This run uses the IHP SG13G2 PDK with a modified .lib file. The gates' delay, capacitance and power values were changed, so the results differ from those of the original IHP SG13G2. The other PDK files (.lef, .gds, wire RC) are unchanged.

$ cat src/rtl/writeback_unit.sv
// Write-back stage: 2-entry retire FIFO, result select/extension, registered register-file write port, in-flight scoreboard.
// Optional retired-instruction counter output enabled by defining WB_INSTRET_EN.
module writeback_unit #(
   parameter int WIDTH = 32
) (
   input  logic             clk,
   input  logic             rst_i,
   input  logic             mem_valid,
   output logic             mem_ready,
   input  logic             mem_reg_write,
   input  logic [4:0]       mem_rd_addr,
   input  logic [1:0]       mem_wb_sel,
   input  logic [2:0]       mem_funct3,
   input  logic [WIDTH-1:0] mem_alu_result,
   input  logic [WIDTH-1:0] mem_load_data,
   input  logic [WIDTH-1:0] mem_pc_plus4,
   input  logic             wb_hold,
   output logic             wb_write_enable,
   output logic [4:0]       wb_rd_addr,
   output logic [WIDTH-1:0] wb_write_data,
   input  logic             dec_issue_valid,
   input  logic [4:0]       dec_issue_rd,
   output logic             dec_issue_ready,
   input  logic [4:0]       dec_rs1_addr,
   input  logic [4:0]       dec_rs2_addr,
   output logic             dec_rs1_pending,
   output logic             dec_rs2_pending
`ifdef WB_INSTRET_EN
   ,
   output logic [63:0]      instret
`endif
);

   logic             rw_q   [2];
   logic [4:0]       rd_q   [2];
   logic [1:0]       sel_q  [2];
   logic [2:0]       f3_q   [2];
   logic [WIDTH-1:0] alu_q  [2];
   logic [WIDTH-1:0] load_q [2];
   logic [WIDTH-1:0] pc4_q  [2];

   logic       head;
   logic       tail;
   logic [1:0] count;
   logic       push;
   logic       pop;
   logic       head_writes;

   logic [WIDTH-1:0] head_val;
   logic [WIDTH-1:0] ld;

   logic [1:0]  sb_cnt [32];
   logic [31:0] sb_inc;
   logic [31:0] sb_dec;
   logic        issue_fire;

   assign mem_ready   = (count != 2'd2);
   assign push        = mem_valid && mem_ready;
   assign pop         = (count != 2'd0) && !wb_hold;
   assign head_writes = rw_q[head] && (rd_q[head] != 5'd0);

   always_ff @(posedge clk) begin
      if (push) begin
         rw_q[tail]   <= mem_reg_write;
         rd_q[tail]   <= mem_rd_addr;
         sel_q[tail]  <= mem_wb_sel;
         f3_q[tail]   <= mem_funct3;
         alu_q[tail]  <= mem_alu_result;
         load_q[tail] <= mem_load_data;
         pc4_q[tail]  <= mem_pc_plus4;
      end
   end

   always_ff @(posedge clk) begin
      if (rst_i) begin
         head  <= 1'b0;
         tail  <= 1'b0;
         count <= 2'd0;
      end else begin
         if (push) tail <= ~tail;
         if (pop)  head <= ~head;
         count <= count + {1'b0, push} - {1'b0, pop};
      end
   end

   always_comb begin
      ld       = load_q[head];
      head_val = alu_q[head];
      case (sel_q[head])
         2'b10: head_val = pc4_q[head];
         2'b01: begin
            case (f3_q[head])
               3'b000:  head_val = {{(WIDTH-8){ld[7]}}, ld[7:0]};
               3'b001:  head_val = {{(WIDTH-16){ld[15]}}, ld[15:0]};
               3'b100:  head_val = {{(WIDTH-8){1'b0}}, ld[7:0]};
               3'b101:  head_val = {{(WIDTH-16){1'b0}}, ld[15:0]};
               default: head_val = ld;
            endcase
         end
         default: head_val = alu_q[head];
      endcase
   end

   always_ff @(posedge clk) begin
      if (rst_i) begin
         wb_write_enable <= 1'b0;
         wb_rd_addr      <= 5'd0;
         wb_write_data   <= '0;
      end else if (pop) begin
         wb_write_enable <= head_writes;
         wb_rd_addr      <= rd_q[head];
         wb_write_data   <= head_val;
      end else begin
         wb_write_enable <= 1'b0;
      end
   end

`ifdef WB_INSTRET_EN
   always_ff @(posedge clk) begin
      if (rst_i)    instret <= 64'd0;
      else if (pop) instret <= instret + 64'd1;
   end
`endif

   // Decrement is taken at the pop edge, the same edge that raises wb_write_enable.
   assign dec_issue_ready = (sb_cnt[dec_issue_rd] != 2'd3);
   assign issue_fire      = dec_issue_valid && dec_issue_ready && (dec_issue_rd != 5'd0);

   always_comb begin
      sb_inc = '0;
      sb_dec = '0;
      if (issue_fire)          sb_inc[dec_issue_rd] = 1'b1;
      if (pop && head_writes)  sb_dec[rd_q[head]]   = 1'b1;
   end

   always_ff @(posedge clk) begin
      if (rst_i) begin
         for (int r = 0; r < 32; r++) sb_cnt[r] <= 2'd0;
      end else begin
         sb_cnt[0] <= 2'd0;
         for (int r = 1; r < 32; r++) begin
            if (sb_inc[r] && !sb_dec[r])
               sb_cnt[r] <= sb_cnt[r] + 2'd1;
            else if (sb_dec[r] && !sb_inc[r] && sb_cnt[r] != 2'd0)
               sb_cnt[r] <= sb_cnt[r] - 2'd1;
         end
      end
   end

   assign dec_rs1_pending = (dec_rs1_addr != 5'd0) && (sb_cnt[dec_rs1_addr] != 2'd0);
   assign dec_rs2_pending = (dec_rs2_addr != 5'd0) && (sb_cnt[dec_rs2_addr] != 2'd0);

endmodule

$ cat config.mk
export PLATFORM = ihp-sg13g2
export DESIGN_NAME = writeback_unit
export DESIGN_NICKNAME = d
export VERILOG_FILES = /design/src/rtl/writeback_unit.sv
export SDC_FILE = /design/constraint.sdc
export NUM_CORES = 1
export LEC_CHECK = 0
export BUFFER_PORTS_ARGS = -buffer_cell sg13g2_buf_2
export CAP_MARGIN = 30
export CORE_MARGIN = 20
export CORE_UTILIZATION = 25
export CTS_BUF_LIST = sg13g2_buf_2
export DETAILED_ROUTE_END_ITERATION = 7
export LIB_FILES = /design/modified/sg13g2_stdcell_typ_1p20V_25C.lib
export SETUP_SLACK_MARGIN = 0.3
export SLEW_MARGIN = 10
export SYNTH_ARGS = -nofsm -noshare
export SYNTH_HDL_FRONTEND = slang
export SYNTH_SLANG_ARGS = --single-unit
$ cat constraint.sdc
create_clock -name clk -period 1.9 [get_ports clk]
set_input_delay 0.19 -clock clk [delete_from_list [all_inputs] [get_ports clk]]
set_output_delay 0.19 -clock clk [all_outputs]
set_load 0.05 [all_outputs]
$ cat ihp-sg13g2_excerpts/config.mk
# From ihp-sg13g2/config.mk (excerpt)
# A value set with ?= is a default, which the design's own settings replace.
export DONT_USE_CELLS += \
sg13g2_lgcp_1 \
sg13g2_sighold \
sg13g2_slgcp_1 \
sg13g2_dfrbp_2
export IO_PLACER_V ?= Metal2
export IO_PLACER_H ?= Metal3
export MIN_ROUTING_LAYER    ?= Metal2
export MAX_ROUTING_LAYER    ?= Metal5
$ cat ihp-sg13g2_excerpts/tech.lef
# From ihp-sg13g2/lef/sg13g2_tech.lef (excerpt)
LAYER Metal2
  TYPE ROUTING ;
  DIRECTION VERTICAL ;
  PITCH 0.48 ;
  WIDTH 0.20 ;
END Metal2
LAYER Metal3
  TYPE ROUTING ;
  DIRECTION HORIZONTAL ;
  PITCH 0.42 ;
  WIDTH 0.20 ;
END Metal3
LAYER Metal4
  TYPE ROUTING ;
  DIRECTION VERTICAL ;
  PITCH 0.48 ;
  WIDTH 0.20 ;
END Metal4
LAYER Metal5
  TYPE ROUTING ;
  DIRECTION HORIZONTAL ;
  PITCH 0.42 ;
  WIDTH 0.20 ;
END Metal5
# From ihp-sg13g2/lef/sg13g2_stdcell.lef (excerpt)
SITE CoreSite
  CLASS CORE ;
  SIZE 0.48 BY 3.78 ;
END CoreSite
$ cat ihp-sg13g2_excerpts/setRC.tcl
# From ihp-sg13g2/setRC.tcl (excerpt)
# Resistance in kohm and capacitance in pF, per um of wire. Final timing uses extracted values instead.
set_layer_rc -layer Metal2 -resistance 2.53519E-03 -capacitance 1.69121E-04
set_layer_rc -layer Metal3 -resistance 1.54329E-03 -capacitance 1.82832E-04
set_layer_rc -layer Metal4 -resistance 6.31424E-04 -capacitance 1.66454E-04
set_layer_rc -layer Metal5 -resistance 6.84051E-04 -capacitance 8.57431E-05
set_wire_rc -signal -resistance 2.07259E-03 -capacitance 1.73072E-04
set_wire_rc -clock -resistance 2.48603E-03 -capacitance 1.44812E-04
$ cat ihp-sg13g2_excerpts/modified/cells.lib
/* Modified .lib (not the original IHP SG13G2 values) */
/* Excerpt of the modified library that the flow read. It holds, for a selection of cell families,
   the type with the most instances after synthesis of run 1. It also covers part of the worst setup
   path after layout of run 1. Some of that path's arcs have their delay table, with only the index
   points near the path's slews and loads. Of an arc's conditions, only those that set its delay on
   the path are kept. The other tables are samples, cut to their first index points. Other cells,
   attributes and tables are omitted. */
/* /design/modified/sg13g2_stdcell_typ_1p20V_25C.lib (modified) */
library (sg13g2_stdcell_typ_1p20V_25C) {
  delay_model : table_lookup;
  capacitive_load_unit (1,pf);
  leakage_power_unit : "1pW";
  time_unit : "1ns";
  voltage_unit : "1V";
  input_threshold_pct_fall : 50;
  input_threshold_pct_rise : 50;
  nom_voltage : 1.2;
  output_threshold_pct_fall : 50;
  output_threshold_pct_rise : 50;
  slew_lower_threshold_pct_fall : 20;
  slew_lower_threshold_pct_rise : 20;
  slew_upper_threshold_pct_fall : 80;
  slew_upper_threshold_pct_rise : 80;
  power_lut_template (POWER_7x7ds1) {
    variable_1 : input_transition_time;
    variable_2 : total_output_net_capacitance;
  }
  lu_table_template (TIMING_DELAY_7x7ds1) {
    variable_1 : input_net_transition;
    variable_2 : total_output_net_capacitance;
  }
  power_lut_template (passive_POWER_7x1ds1) {
    variable_1 : input_transition_time;
  }
  cell (sg13g2_a21oi_1) {
    area : 9.072;
    cell_leakage_power : 99.595;
    pin (Y) {
      direction : "output";
      function : "!((A1*A2)+B1)";
      internal_power () {
        related_pin : "B1";
        rise_power (POWER_7x7ds1) {
          index_1 ("0.0186, 0.0966, 0.174");
          index_2 ("0.001, 0.0234");
          values ( \
            "0.00169768, 0.0020364", \
            "0.00165268, 0.00184801", \
            "0.00176926, 0.00179006" \
          );
        }
      }
    }
    pin (A1) {
      direction : "input";
      capacitance : 0.00226044;
    }
    pin (A2) {
      direction : "input";
      capacitance : 0.00228712;
    }
    pin (B1) {
      direction : "input";
      capacitance : 0.00215872;
    }
  }
  cell (sg13g2_a221oi_1) {
    area : 14.5152;
    pin (Y) {
      direction : "output";
      function : "!((A1*A2)+(B1*B2)+C1)";
      timing () {
        related_pin : "B1";
        timing_sense : negative_unate;
        timing_type : combinational;
        when : "(A1 * !A2 * B2 * !C1)";
        cell_fall (TIMING_DELAY_7x7ds1) {
          index_1 ("0.0966, 0.174");
          index_2 ("0.001, 0.0234");
          values ( \
            "0.0610158, 0.144465", \
            "0.0768748, 0.173974" \
          );
        }
      }
    }
    pin (A1) {
      direction : "input";
      capacitance : 0.00222491;
    }
    pin (A2) {
      direction : "input";
      capacitance : 0.00225185;
    }
    pin (B1) {
      direction : "input";
      capacitance : 0.0021934;
    }
    pin (B2) {
      direction : "input";
      capacitance : 0.00226544;
    }
    pin (C1) {
      direction : "input";
      capacitance : 0.00214193;
    }
  }
  cell (sg13g2_a22oi_1) {
    area : 10.8486;
    pin (Y) {
      direction : "output";
      function : "!((A1*A2)+(B1*B2))";
      timing () {
        related_pin : "A1";
        timing_sense : negative_unate;
        timing_type : combinational;
        when : "(A2 * B1)";
        cell_rise (TIMING_DELAY_7x7ds1) {
          index_1 ("0.0186, 0.0966, 0.174");
          index_2 ("0.001, 0.0234");
          values ( \
            "0.0427195, 0.146585", \
            "0.0648021, 0.172896", \
            "0.0779339, 0.194797" \
          );
        }
      }
    }
    pin (A1) {
      direction : "input";
      capacitance : 0.00232771;
    }
    pin (A2) {
      direction : "input";
      capacitance : 0.00232177;
    }
    pin (B1) {
      direction : "input";
      capacitance : 0.0022784;
    }
    pin (B2) {
      direction : "input";
      capacitance : 0.00226154;
    }
  }
  cell (sg13g2_and2_1) {
    area : 9.072;
    cell_leakage_power : 105.96;
    pin (X) {
      direction : "output";
      function : "(A*B)";
      timing () {
        related_pin : "A";
        timing_sense : positive_unate;
        timing_type : combinational;
        cell_rise (TIMING_DELAY_7x7ds1) {
          index_1 ("0.0186, 0.0966, 0.174");
          index_2 ("0.0234, 0.039");
          values ( \
            "0.13103, 0.173421", \
            "0.163198, 0.205516", \
            "0.184489, 0.227027" \
          );
        }
      }
    }
    pin (A) {
      direction : "input";
      capacitance : 0.00200862;
    }
    pin (B) {
      direction : "input";
      capacitance : 0.00200353;
    }
  }
  cell (sg13g2_buf_1) {
    area : 7.2576;
    cell_leakage_power : 122.452;
    pin (X) {
      direction : "output";
      function : "A";
      timing () {
        related_pin : "A";
        timing_sense : positive_unate;
        timing_type : combinational;
        cell_rise (TIMING_DELAY_7x7ds1) {
          index_1 ("0.0186, 0.0966, 0.174");
          index_2 ("0.001, 0.0234, 0.039");
          values ( \
            "0.0293235, 0.0680358, 0.0937457", \
            "0.0489548, 0.0880445, 0.113796", \
            "0.0612349, 0.10076, 0.126462" \
          );
        }
      }
    }
    pin (A) {
      direction : "input";
      capacitance : 0.00210495;
    }
  }
  cell (sg13g2_buf_2) {
    area : 9.072;
    pin (X) {
      direction : "output";
      function : "A";
      timing () {
        related_pin : "A";
        timing_sense : positive_unate;
        timing_type : combinational;
        cell_fall (TIMING_DELAY_7x7ds1) {
          index_1 ("0.0186, 0.0966");
          index_2 ("0.0468, 0.078");
          values ( \
            "0.0723151, 0.0930465", \
            "0.0944879, 0.115269" \
          );
        }
      }
    }
    pin (A) {
      direction : "input";
      capacitance : 0.00243591;
    }
  }
  cell (sg13g2_dfrbpq_1) {
    area : 48.9888;
    cell_leakage_power : 781.089;
    pin (Q) {
      direction : "output";
      function : "IQ";
      timing () {
        related_pin : "CLK";
        timing_sense : non_unate;
        timing_type : rising_edge;
        cell_rise (TIMING_DELAY_7x7ds1) {
          index_1 ("0.0186, 0.0966, 0.174");
          index_2 ("0.001, 0.0234");
          values ( \
            "0.0953503, 0.135149", \
            "0.118269, 0.158418", \
            "0.133927, 0.174003" \
          );
        }
      }
    }
    pin (CLK) {
      direction : "input";
      capacitance : 0.00213265;
      internal_power () {
        rise_power (passive_POWER_7x1ds1) {
          index_1 ("0.0186, 0.0966, 0.174");
          values ( \
            "0.00684902, 0.00660951, 0.00662588" \
          );
        }
      }
    }
    pin (D) {
      direction : "input";
      capacitance : 0.00109311;
    }
    pin (RESET_B) {
      direction : "input";
      capacitance : 0.00391673;
    }
    ff (IQ,IQN) {
      clear : "RESET_B'";
      clocked_on : "CLK";
      next_state : "D";
    }
  }
  cell (sg13g2_inv_1) {
    area : 5.4432;
    cell_leakage_power : 43.4722;
    pin (Y) {
      direction : "output";
      function : "!(A)";
      timing () {
        related_pin : "A";
        timing_sense : negative_unate;
        timing_type : combinational;
        cell_rise (TIMING_DELAY_7x7ds1) {
          index_1 ("0.0186, 0.0966");
          index_2 ("0.001, 0.0234, 0.039");
          values ( \
            "0.0117219, 0.0483912, 0.0730381", \
            "0.022705, 0.072606, 0.0982349" \
          );
        }
      }
    }
    pin (A) {
      direction : "input";
      capacitance : 0.00246601;
    }
  }
  cell (sg13g2_mux2_1) {
    area : 18.144;
    cell_leakage_power : 310.387;
    pin (X) {
      direction : "output";
      function : "(!S*A0)+(S*A1)";
      timing () {
        related_pin : "A0";
        timing_sense : positive_unate;
        timing_type : combinational;
        cell_rise (TIMING_DELAY_7x7ds1) {
          index_1 ("0.0186, 0.0966, 0.174");
          index_2 ("0.001, 0.0234");
          values ( \
            "0.0738744, 0.139909", \
            "0.107082, 0.173428", \
            "0.12968, 0.196861" \
          );
        }
      }
      internal_power () {
        related_pin : "S";
        rise_power (POWER_7x7ds1) {
          index_1 ("0.0186, 0.0966");
          index_2 ("0.001, 0.0234");
          values ( \
            "0.00807833, 0.00841706", \
            "0.00799703, 0.00831859" \
          );
        }
      }
    }
    pin (A0) {
      direction : "input";
      capacitance : 0.00258591;
    }
    pin (A1) {
      direction : "input";
      capacitance : 0.00268269;
    }
    pin (S) {
      direction : "input";
      capacitance : 0.00469679;
    }
  }
  cell (sg13g2_nand2_1) {
    area : 7.2576;
    cell_leakage_power : 109.682;
    pin (Y) {
      direction : "output";
      function : "!(A*B)";
      timing () {
        related_pin : "A";
        timing_sense : negative_unate;
        timing_type : combinational;
        cell_fall (TIMING_DELAY_7x7ds1) {
          index_1 ("0.0186, 0.0966");
          index_2 ("0.001, 0.0234");
          values ( \
            "0.0162806, 0.0670367", \
            "0.0285828, 0.0894235" \
          );
        }
      }
    }
    pin (A) {
      direction : "input";
      capacitance : 0.00242418;
    }
    pin (B) {
      direction : "input";
      capacitance : 0.00250162;
    }
  }
  cell (sg13g2_nor2_1) {
    area : 7.2576;
    cell_leakage_power : 102.825;
    pin (Y) {
      direction : "output";
      function : "!(A+B)";
      timing () {
        related_pin : "A";
        timing_sense : negative_unate;
        timing_type : combinational;
        cell_rise (TIMING_DELAY_7x7ds1) {
          index_1 ("0.0186, 0.0966, 0.174");
          index_2 ("0.001, 0.0234");
          values ( \
            "0.0213934, 0.0881877", \
            "0.0334614, 0.10406", \
            "0.0400187, 0.11791" \
          );
        }
      }
    }
    pin (A) {
      direction : "input";
      capacitance : 0.00294946;
    }
    pin (B) {
      direction : "input";
      capacitance : 0.00283149;
    }
  }
  cell (sg13g2_o21ai_1) {
    area : 9.072;
    cell_leakage_power : 113.976;
    pin (Y) {
      direction : "output";
      function : "!((A1+A2)*B1)";
      timing () {
        related_pin : "A1";
        timing_sense : negative_unate;
        timing_type : combinational;
        cell_rise (TIMING_DELAY_7x7ds1) {
          index_1 ("0.0186, 0.0966, 0.174");
          index_2 ("0.001, 0.0234, 0.039");
          values ( \
            "0.0574837, 0.192319, 0.284646", \
            "0.0819995, 0.220188, 0.312758", \
            "0.0979402, 0.244038, 0.336947" \
          );
        }
      }
    }
    pin (A1) {
      direction : "input";
      capacitance : 0.00300068;
    }
    pin (A2) {
      direction : "input";
      capacitance : 0.00297313;
    }
    pin (B1) {
      direction : "input";
      capacitance : 0.00285657;
    }
  }
  cell (sg13g2_or2_1) {
    area : 9.072;
    cell_leakage_power : 173.491;
    pin (X) {
      direction : "output";
      function : "(A+B)";
      timing () {
        related_pin : "A";
        timing_sense : positive_unate;
        timing_type : combinational;
        cell_rise (TIMING_DELAY_7x7ds1) {
          index_1 ("0.0186, 0.0966");
          index_2 ("0.001, 0.0234");
          values ( \
            "0.0434024, 0.0942026", \
            "0.0720184, 0.123222" \
          );
        }
      }
    }
    pin (A) {
      direction : "input";
      capacitance : 0.001975;
    }
    pin (B) {
      direction : "input";
      capacitance : 0.0018377;
    }
  }
  cell (sg13g2_tiehi) {
    area : 7.2576;
    cell_leakage_power : 67.9373;
    pin (L_HI) {
      direction : "output";
      function : "1";
    }
  }
  cell (sg13g2_xnor2_1) {
    area : 14.5152;
    cell_leakage_power : 179.186;
    pin (Y) {
      direction : "output";
      function : "!(A^B)";
      timing () {
        related_pin : "A";
        timing_sense : non_unate;
        timing_type : combinational;
        cell_rise (TIMING_DELAY_7x7ds1) {
          index_1 ("0.0186, 0.0966, 0.174");
          index_2 ("0.001, 0.0234, 0.039");
          values ( \
            "0.0320937, 0.109985, 0.163045", \
            "0.0483433, 0.128964, 0.182239", \
            "0.0584378, 0.145357, 0.199091" \
          );
        }
      }
    }
    pin (A) {
      direction : "input";
      capacitance : 0.00528448;
    }
    pin (B) {
      direction : "input";
      capacitance : 0.00478301;
    }
  }
}
# results with the modified .lib
Use of the excerpt's cells after synthesis of run 1
Cells by type: dfrbpq_1 (number 319, area 15627.4 um2); mux2_1 (number 296, area 5370.6 um2); buf_1 (number 177, area 1284.6 um2); nor2_1 (number 174, area 1262.8 um2); a21oi_1 (number 153, area 1388.0 um2); nand2_1 (number 125, area 907.2 um2); o21ai_1 (number 115, area 1043.3 um2); inv_1 (number 39, area 212.3 um2); buf_2 (number 30, area 272.2 um2); and2_1 (number 28, area 254.0 um2); a22oi_1 (number 27, area 292.9 um2); a221oi_1 (number 16, area 232.2 um2); or2_1 (number 16, area 145.2 um2); xnor2_1 (number 6, area 87.1 um2); tiehi (number 1, area 7.3 um2); types not in the excerpt (23) (number 448, area 5412.4 um2); all cells (number 1970, area 33799.4 um2).

Worst setup path after layout of run 1, arc by arc
With extracted wires. A load is pins plus wire; the timer also models wire resistance, so a delay can differ from the table's value at that load.

Kind: input -> output. Input arrival: 0.1900 ns.

Arc by arc: dlygate4sd3_1 (pins A -> X, edges rise -> rise, wire delay to the input 0.0000 ns, slew at the input 0.0001 ns, output load 0.0043 pF, arc delay 0.2046 ns); buf_2 (pins A -> X, edges rise -> rise, wire delay to the input 0.0000 ns, slew at the input 0.0230 ns, output load 0.0159 pF, arc delay 0.0477 ns); buf_1 (pins A -> X, edges rise -> rise, wire delay to the input 0.0003 ns, slew at the input 0.0252 ns, output load 0.0314 pF, arc delay 0.0825 ns); buf_1 (pins A -> X, edges rise -> rise, wire delay to the input 0.0003 ns, slew at the input 0.0788 ns, output load 0.0268 pF, arc delay 0.0887 ns); and2_1 (pins A -> X, edges rise -> rise, wire delay to the input 0.0004 ns, slew at the input 0.0681 ns, output load 0.0266 pF, arc delay 0.1599 ns); a221oi_1 (pins B1 -> Y, edges rise -> fall, wire delay to the input 0.0002 ns, slew at the input 0.1124 ns, output load 0.0029 pF, arc delay 0.0714 ns); a22oi_1 (pins A1 -> Y, edges fall -> rise, wire delay to the input 0.0000 ns, slew at the input 0.0605 ns, output load 0.0078 pF, arc delay 0.0866 ns); nand2b_2 (pins A_N -> Y, edges rise -> rise, wire delay to the input 0.0001 ns, slew at the input 0.0800 ns, output load 0.0093 pF, arc delay 0.0601 ns); buf_2 (pins A -> X, edges rise -> rise, wire delay to the input 0.0001 ns, slew at the input 0.0220 ns, output load 0.0399 pF, arc delay 0.0687 ns); buf_2 (pins A -> X, edges rise -> rise, wire delay to the input 0.0010 ns, slew at the input 0.0532 ns, output load 0.0318 pF, arc delay 0.0706 ns); buf_1 (pins A -> X, edges rise -> rise, wire delay to the input 0.0006 ns, slew at the input 0.0439 ns, output load 0.0183 pF, arc delay 0.0656 ns); nand2_1 (pins A -> Y, edges rise -> fall, wire delay to the input 0.0001 ns, slew at the input 0.0485 ns, output load 0.0055 pF, arc delay 0.0319 ns); buf_2 (pins A -> X, edges fall -> fall, wire delay to the input 0.0001 ns, slew at the input 0.0260 ns, output load 0.0547 pF, arc delay 0.0789 ns).

Arrival: 1.3115 ns. Required time: 1.7100 ns. Path slack: 0.3985 ns.

# results with the modified .lib
==> qor.yml, run 1 <==
vias: 15228
antenna_found_initial: 1
overflow: 0
synth_compound_area_frac: 0.101
ys_warn_count: 1
fmax_ghz: 0.666
slew_headroom: 0.857
die_area_mm2: 0.166
crit_arrival_ps: 1310
synth_mux_area_frac: 0.183
hold_viol: 0
drv_fanout: 1
clk_pin_slew_ps: 30
die_y_um: 408
slew_viol_final: 0
gp_congestion: 0.530
grt_util_metal3: 0.102
grt_pass1_wl_um: 117000
netlist.area_leader.share: 0.462
nWellTaps: 0
placedInstanceArea_mm2: 0.0367
hold_path.class: "in2reg"
drt_iter0_drc: 843
via_per_inst: 5.71
fin_crit_sh: 0.790
synth-xor-area-share: 0.00429
use_metal4: 0.000429
skew_ps: 39.5
tightest_slew_ps: 359
yosysUniqueCellTypes: 38
drive_above_1_share: 0.138
fillCellCount: 8844
failed_checks: "max-fanout violations"
design_area_mm2: 0.0401
wl_metal2_um: 40400
ys.flop_type: "dfrbpq_1"
synth.area.top_cells: "dfrbpq_1 (46%), mux2_1 (16%), a21oi_1 (4.1%), buf_1 (3.8%), nor2_1 (3.7%)"
clock_latency_ps: 350
grt_max_degree: 17
synthSimpleGateAreaFrac: 0.180
final_nets: 2729
start_kind: "primary input"
cts_tree: "done"
drc: 0
cts_buffers: 98
grt_use_metal2: 0.144
max-cap-violations: 0
grt-busiest-layer: "Metal2"
grt_use_total: 0.0608
core_area_mm2: 0.133
finalSetupViolations: 0
crit_fanout: 8
num_antenna_cells: 0
synth_comb_area_leader: "multiplexers"
peakVddDrop_mv: 3.59
metal3_length_um: 35600
port_buffers: 168
clockBufferDepth: 3
seq_area_mm2: 0.0156
fin_tns_setup_ps: 0
dr.pass1.iters: 5
root_buffer: "buf_2"
ctsHtreeMaxLevel: 4
wl_um: 77500
dr_wl_metal4_um: 1480
synth_cells: 1970
antenna_left: 0
place_hpwl_um: 60400
synth-seq-area-share: 0.462
critPathKind: "in2out"
rsz0062_at_grt: "false"
leakage_nw: 7070
die_x_um: 408
area_growth_pct: 18.6
wire_per_inst_um: 29.1
netlist_area_mm2: 0.0338
start_util: 0.254
ys_seq_elements: 319
end_kind: "primary output"
fin_crit_ps: 1500
cellPowerDensity_mw_per_mm2: 326
status: "complete, but fails checks"
yosysTopAreaCell: "dfrbpq_1"
clock_sinks: 319
ios: 169
avgSynthCellArea_um2: 17.2
crit_required_ps: 1710
first_global_vias: 16117
num_rows: 96
multi_input_area_mm2: 0.0158
-- placed cells by master, fill, tap and decap left out, types with 92 or more instances in the layout --
cell type      instances
a21oi_1              153
buf_1                156
buf_2                326
dfrbpq_1             319
dlygate4sd3_1        115
mux2_1               296
nand2_1              125
nor2_1               174
nor3_1                92
o21ai_1              115
tiehi                319
-- critical path: stages --
cell and delay [ps]:
dlygate4sd3_1 200, buf_2 50, buf_1 80, buf_1 90, and2_1 160, a221oi_1 70
a22oi_1 90, nand2b_2 60, buf_2 70, buf_2 70, buf_1 70, nand2_1 30
buf_2 80
-- kinds of logic (layout without fill, tap and decap cells) --
family,Yosys count,in the layout
and+or+nand+nor,704,704
buffers and inverters,274,653
other,1,319
xor gates and xnor gates,10,10
muxes,317,317
AOI/OAI and AO/OA,345,345
DFF,319,319
-- power by group --
part / total (mW) / switching, mW / internal [mW]
Clock: 3.11 / 1.71 / 1.39
Combinational: 2.97 / 1.48 / 1.49
Sequential: 7.00 / 0.451 / 6.54
-- worst paths after layout --
| path | depth (start not counted) | startpoint | endpoint | slack [ps] |
|---|---|---|---|---|
| max | 13 | dec_issue_rd[2] | dec_issue_ready | 400 |
| min | 3 | rst_i | wb_write_data[3] | 80 |
| max reg2reg | 11 | flop | sb_cnt[17][0] | 530 |
| min reg2reg | 2 | wb_rd_addr[2] | wb_rd_addr[2] | 170 |
-- repair_timing --
action | CTS | global route
hold buffers | 110 | 5
resized for setup | 0 | 3
setup buffers | 0 | 3
setup endpoints to repair | 0 | 1
endpoints found under the hold margin | 216 | 9
-- metal layers --
layer | vias up | part of all wire
Metal1 | 8049 | -
Metal2 | 6889 | 0.52
Metal3 | 280 | 0.46
Metal4 | 10 | 0.019
Metal5 | - | 0.0012
-- per-stage QoR --
| stage | power (mW) | utilization | setup slack, ps | hold WS [ps] | instances |
|---|---|---|---|---|---|
| after floorplan | 9.03 | - | 666 | 175 | 2288 |
| after global placement | 9.84 | 0.275 | 426 | 163 | 2384 |
| after detailed placement | 9.89 | 0.275 | 393 | 165 | 2384 |
| after CTS | 13.2 | 0.300 | 331 | 3.99 | 2659 |
| after global routing | 13.9 | 0.301 | 312 | 1.53 | 2667 |
| final | 13.1 | 0.301 | 399 | 84.2 | 2667 |
-- synth_stat cells (10+ instances only) --
library cell	n
a21o_1	18
a21oi_1	153
a21oi_2	16
a221oi_1	16
a22oi_1	27
and2_1	28
and3_1	11
buf_1	177
buf_2	30
buf_4	15
buf_8	11
dfrbpq_1	319
inv_1	39
mux2_1	296
mux4_1	21
nand2_1	125
nand2b_1	49
nand3_1	56
nand3b_1	17
nand4_1	22
nor2_1	174
nor2b_1	84
nor3_1	93
o21ai_1	115
or2_1	16
or3_1	10
-- state kept, by name, summed over array words and instances (netlist names), named ones only --
| signal | count |
|---|---|
| wb_write_data | 32 |
| f3_q | 6 |
| count | 2 |
| pc4_q | 64 |
| rw_q | 2 |
| sel_q | 4 |
| rd_q | 10 |
| wb_rd_addr | 5 |
| head | 1 |
| load_q | 64 |
| sb_cnt | 62 |
| alu_q | 64 |
| wb_write_enable | 1 |
| tail | 1 |
-- layout make-up --
class | count | share of cell area
Multi-Input combinational cell | 1376 | 0.395
Sequential cell | 319 | 0.390
Timing Repair Buffer | 449 | 0.115
Tie cell | 319 | 0.0577
Clock buffer | 148 | 0.0335
Inverter | 39 | 0.00530
Clock inverter | 17 | 0.00317
Power figures use the tool's default switching activity.
==> run 2: changes to the inputs <==
==> constraint.sdc (replaced) <==
create_clock -name clk -period 1.3 [get_ports clk]
set_input_delay 0.13 -clock clk [delete_from_list [all_inputs] [get_ports clk]]
set_output_delay 0.13 -clock clk [all_outputs]
set_load 0.05 [all_outputs]
# results with the modified .lib
==> qor.yml, run 2 (same netlist as run 1, synthesis figures left out) <==
die_y_um: 408  # unchanged
cts_tree: "done"
via_per_inst: 5.65  # -1.1%
slew_headroom: 0.886  # +0.0287
vias: 16055  # +5.4%
start_kind: "flop"
final_cell_mix: "buf_2 (370), tiehi (319), mux2_1 (294)"
clockBufferDepth: 3  # unchanged
slowest_stage: "mux4_1"
dr.pass1.iters: 5  # unchanged
final_nets: 2914  # +6.8%
status: "complete, but fails checks"
clock_latency_ps: 330  # -20 ps
port_buffers: 168  # unchanged
core_area_mm2: 0.133  # unchanged
hold_path.class: "in2reg"
power.switching_mw: 5.42  # +49%
swShare: 0.278  # -0.00102
finalSetupViolations: 0  # unchanged
crit_arrival_ps: 1520  # +210 ps
end_kind: "flop"
slew_viol_final: 0  # unchanged
path_common_cell: "buf_1"
die_x_um: 408  # unchanged
clk_pin_slew_ps: 30  # about the same
start_util: 0.254  # unchanged
area_growth_pct: 27.5
p_clk_frac: 0.227  # -0.011
leakage_nw: 6920  # -2.2%
largestRegisters: "alu_q (64), load_q (64), pc4_q (64)"
skew_ps: 22.6  # -17.0 ps
dpl.cell_count: 2425  # +1.7%
final_util: 0.324  # +0.0227
slowest_delay_ps: 170  # -30 ps
cts_buffers: 98  # unchanged
drv_fanout: 1  # unchanged
rsz0062_at_grt: "true"
pwr-share-seq: 0.524  # -0.011
clock_sinks: 319  # unchanged
num_antenna_cells: 0  # unchanged
cellPowerDensity_mw_per_mm2: 453  # +39%
wl_metal2_um: 41100  # +1.9%
fin_cells: 2843  # +6.6%
ios: 169  # unchanged
metal3_length_um: 36200  # +1.6%
first_global_vias: 16399  # +1.7%
failed_checks: "max-fanout violations"
drive_above_1_share: 0.212  # +0.0741
crit_required_ps: 1560  # -150 ps
ctsHtreeMaxLevel: 4  # unchanged
gp_congestion: 0.532  # +0.34%
wire_per_inst_um: 28.3  # -2.8%
antenna_left: 0  # unchanged
dr_wl_metal4_um: 2870  # +94%
crit_fanout: 5  # -3
combPwrFrac: 0.249  # +0.022
num_rows: 96  # unchanged
wl_um: 80300  # +3.6%
top_layer: "Metal5"
hold_viol: 0  # unchanged
crit_path_cell_trace: "mux4_1 -> and2_1 -> a221oi_1 -> buf_1 -> buf_1 -> buf_1 -> buf_1 -> buf_1 -> buf_1 -> buf_1 -> buf_1 -> buf_1 -> nor2b_2 -> buf_1 -> o21ai_1 -> o21ai_1 -> mux2_1"
peakVddDrop_mv: 8.92  # +150%
place_hpwl_um: 60300  # -0.26%
die_area_mm2: 0.166  # unchanged
critPathKind: "reg2reg"
grt_max_degree: 17  # unchanged
root_buffer: "buf_2"
grt_pass1_wl_um: 118000  # +1.0%
max-cap-violations: 0  # unchanged
internal-power_mw: 14.1  # +50%
drt_iter0_drc: 867  # +2.8%
antenna_found_initial: 1  # unchanged
tightest_slew_ps: 287  # -71.9 ps
final_common_cell: "buf_2"
fmax_ghz: 0.790
drc: 0  # unchanged
nWellTaps: 0  # unchanged
overflow: 0  # unchanged
fin_crit_ps: 1270
grt_use_total: 0.0612  # +0.000416
fin_crit_sh: 0.974
-- run 2: cell types whose count changed in the layout (fill, tap and decap cells not counted), moves of 27 or more --
cell	previous run	this run
buf_8	0	35
a21oi_2	16	48
buf_1	156	226
nor2_1	174	147
dfrbpq_2	0	37
a21oi_1	153	121
nor2_2	1	28
buf_2	326	370
dfrbpq_1	319	282
-- run 2: timing repair --
action | 4_1_cts | 5_1_grt
resized for setup | 103 | 161
gates cloned | 0 | 0
hold endpoints to repair | 226 | 1
hold buffers | 116 | 1
endpoints found under the setup margin | 178 | 107
setup buffers | 69 | 76
pin swaps | 33 | 76
-- run 2: worst paths after layout --
path / startpoint / endpoint / slack [ps] / cells past startpoint
hold reg to reg: wb_write_data[24] / wb_write_data[24] / 170 / 2
setup reg to reg: sb_cnt[17][0] / sb_cnt[5][0] / 30 / 17
setup / recovery: sb_cnt[17][0] / sb_cnt[5][0] / 30 / 17
hold / removal: dec_issue_rd[0] / sb_cnt[25][0] / 110 / 6
-- run 2: per-stage QoR --
step                      power, mW  hold slack [ps]  instance area, µm²  setup TNS, ps  setup WS [ps]
after CTS                      19.3             3.60               41400              0            107
after floorplan                13.2              175               36200              0            275
after global placement         14.4              162               37200              0           70.4
after global routing           20.7             28.2               43100          -44.7          -19.2
after detailed placement       14.5              165               37200              0           57.4
final                          19.5              105               43100              0           34.1
-- run 2: metal layers --
layer	up-vias	global-route usage
Metal4	18	0.00202
Metal2	7180	0.144
Metal1	8415	-
Metal3	442	0.103
Metal5	-	0
-- run 2: power groups by stage --
stage,logic [mW],clock network [mW],registers (mW)
2_1_floorplan,3.08,0,10.1
3_3_place_gp,4.15,0,10.3
3_5_place_dp,4.19,0,10.3
4_1_cts,4.52,4.52,10.2
5_1_grt,5.36,5.00,10.4
6_report,4.86,4.43,10.2
-- run 2: critical path, delay by kind of cell, from the launching register on --
family                 cells  cell delay, ps
multiplexers               2             330
flip-flops                 1             120
AO/OA/AOI/OAI              3             210
buffers and inverters     10             390
AND/OR/NAND/NOR            2             140
-- run 2: area by class of cell --
class | count | area [µm²]
Inverter | 39 | 212
Fill cell | 8704 | 90100
Tie cell | 319 | 2320
Sequential cell | 319 | 15700
Clock buffer | 144 | 1310
Multi-Input combinational cell | 1376 | 16300
Clock inverter | 12 | 87.1
Timing Repair Buffer | 634 | 7200
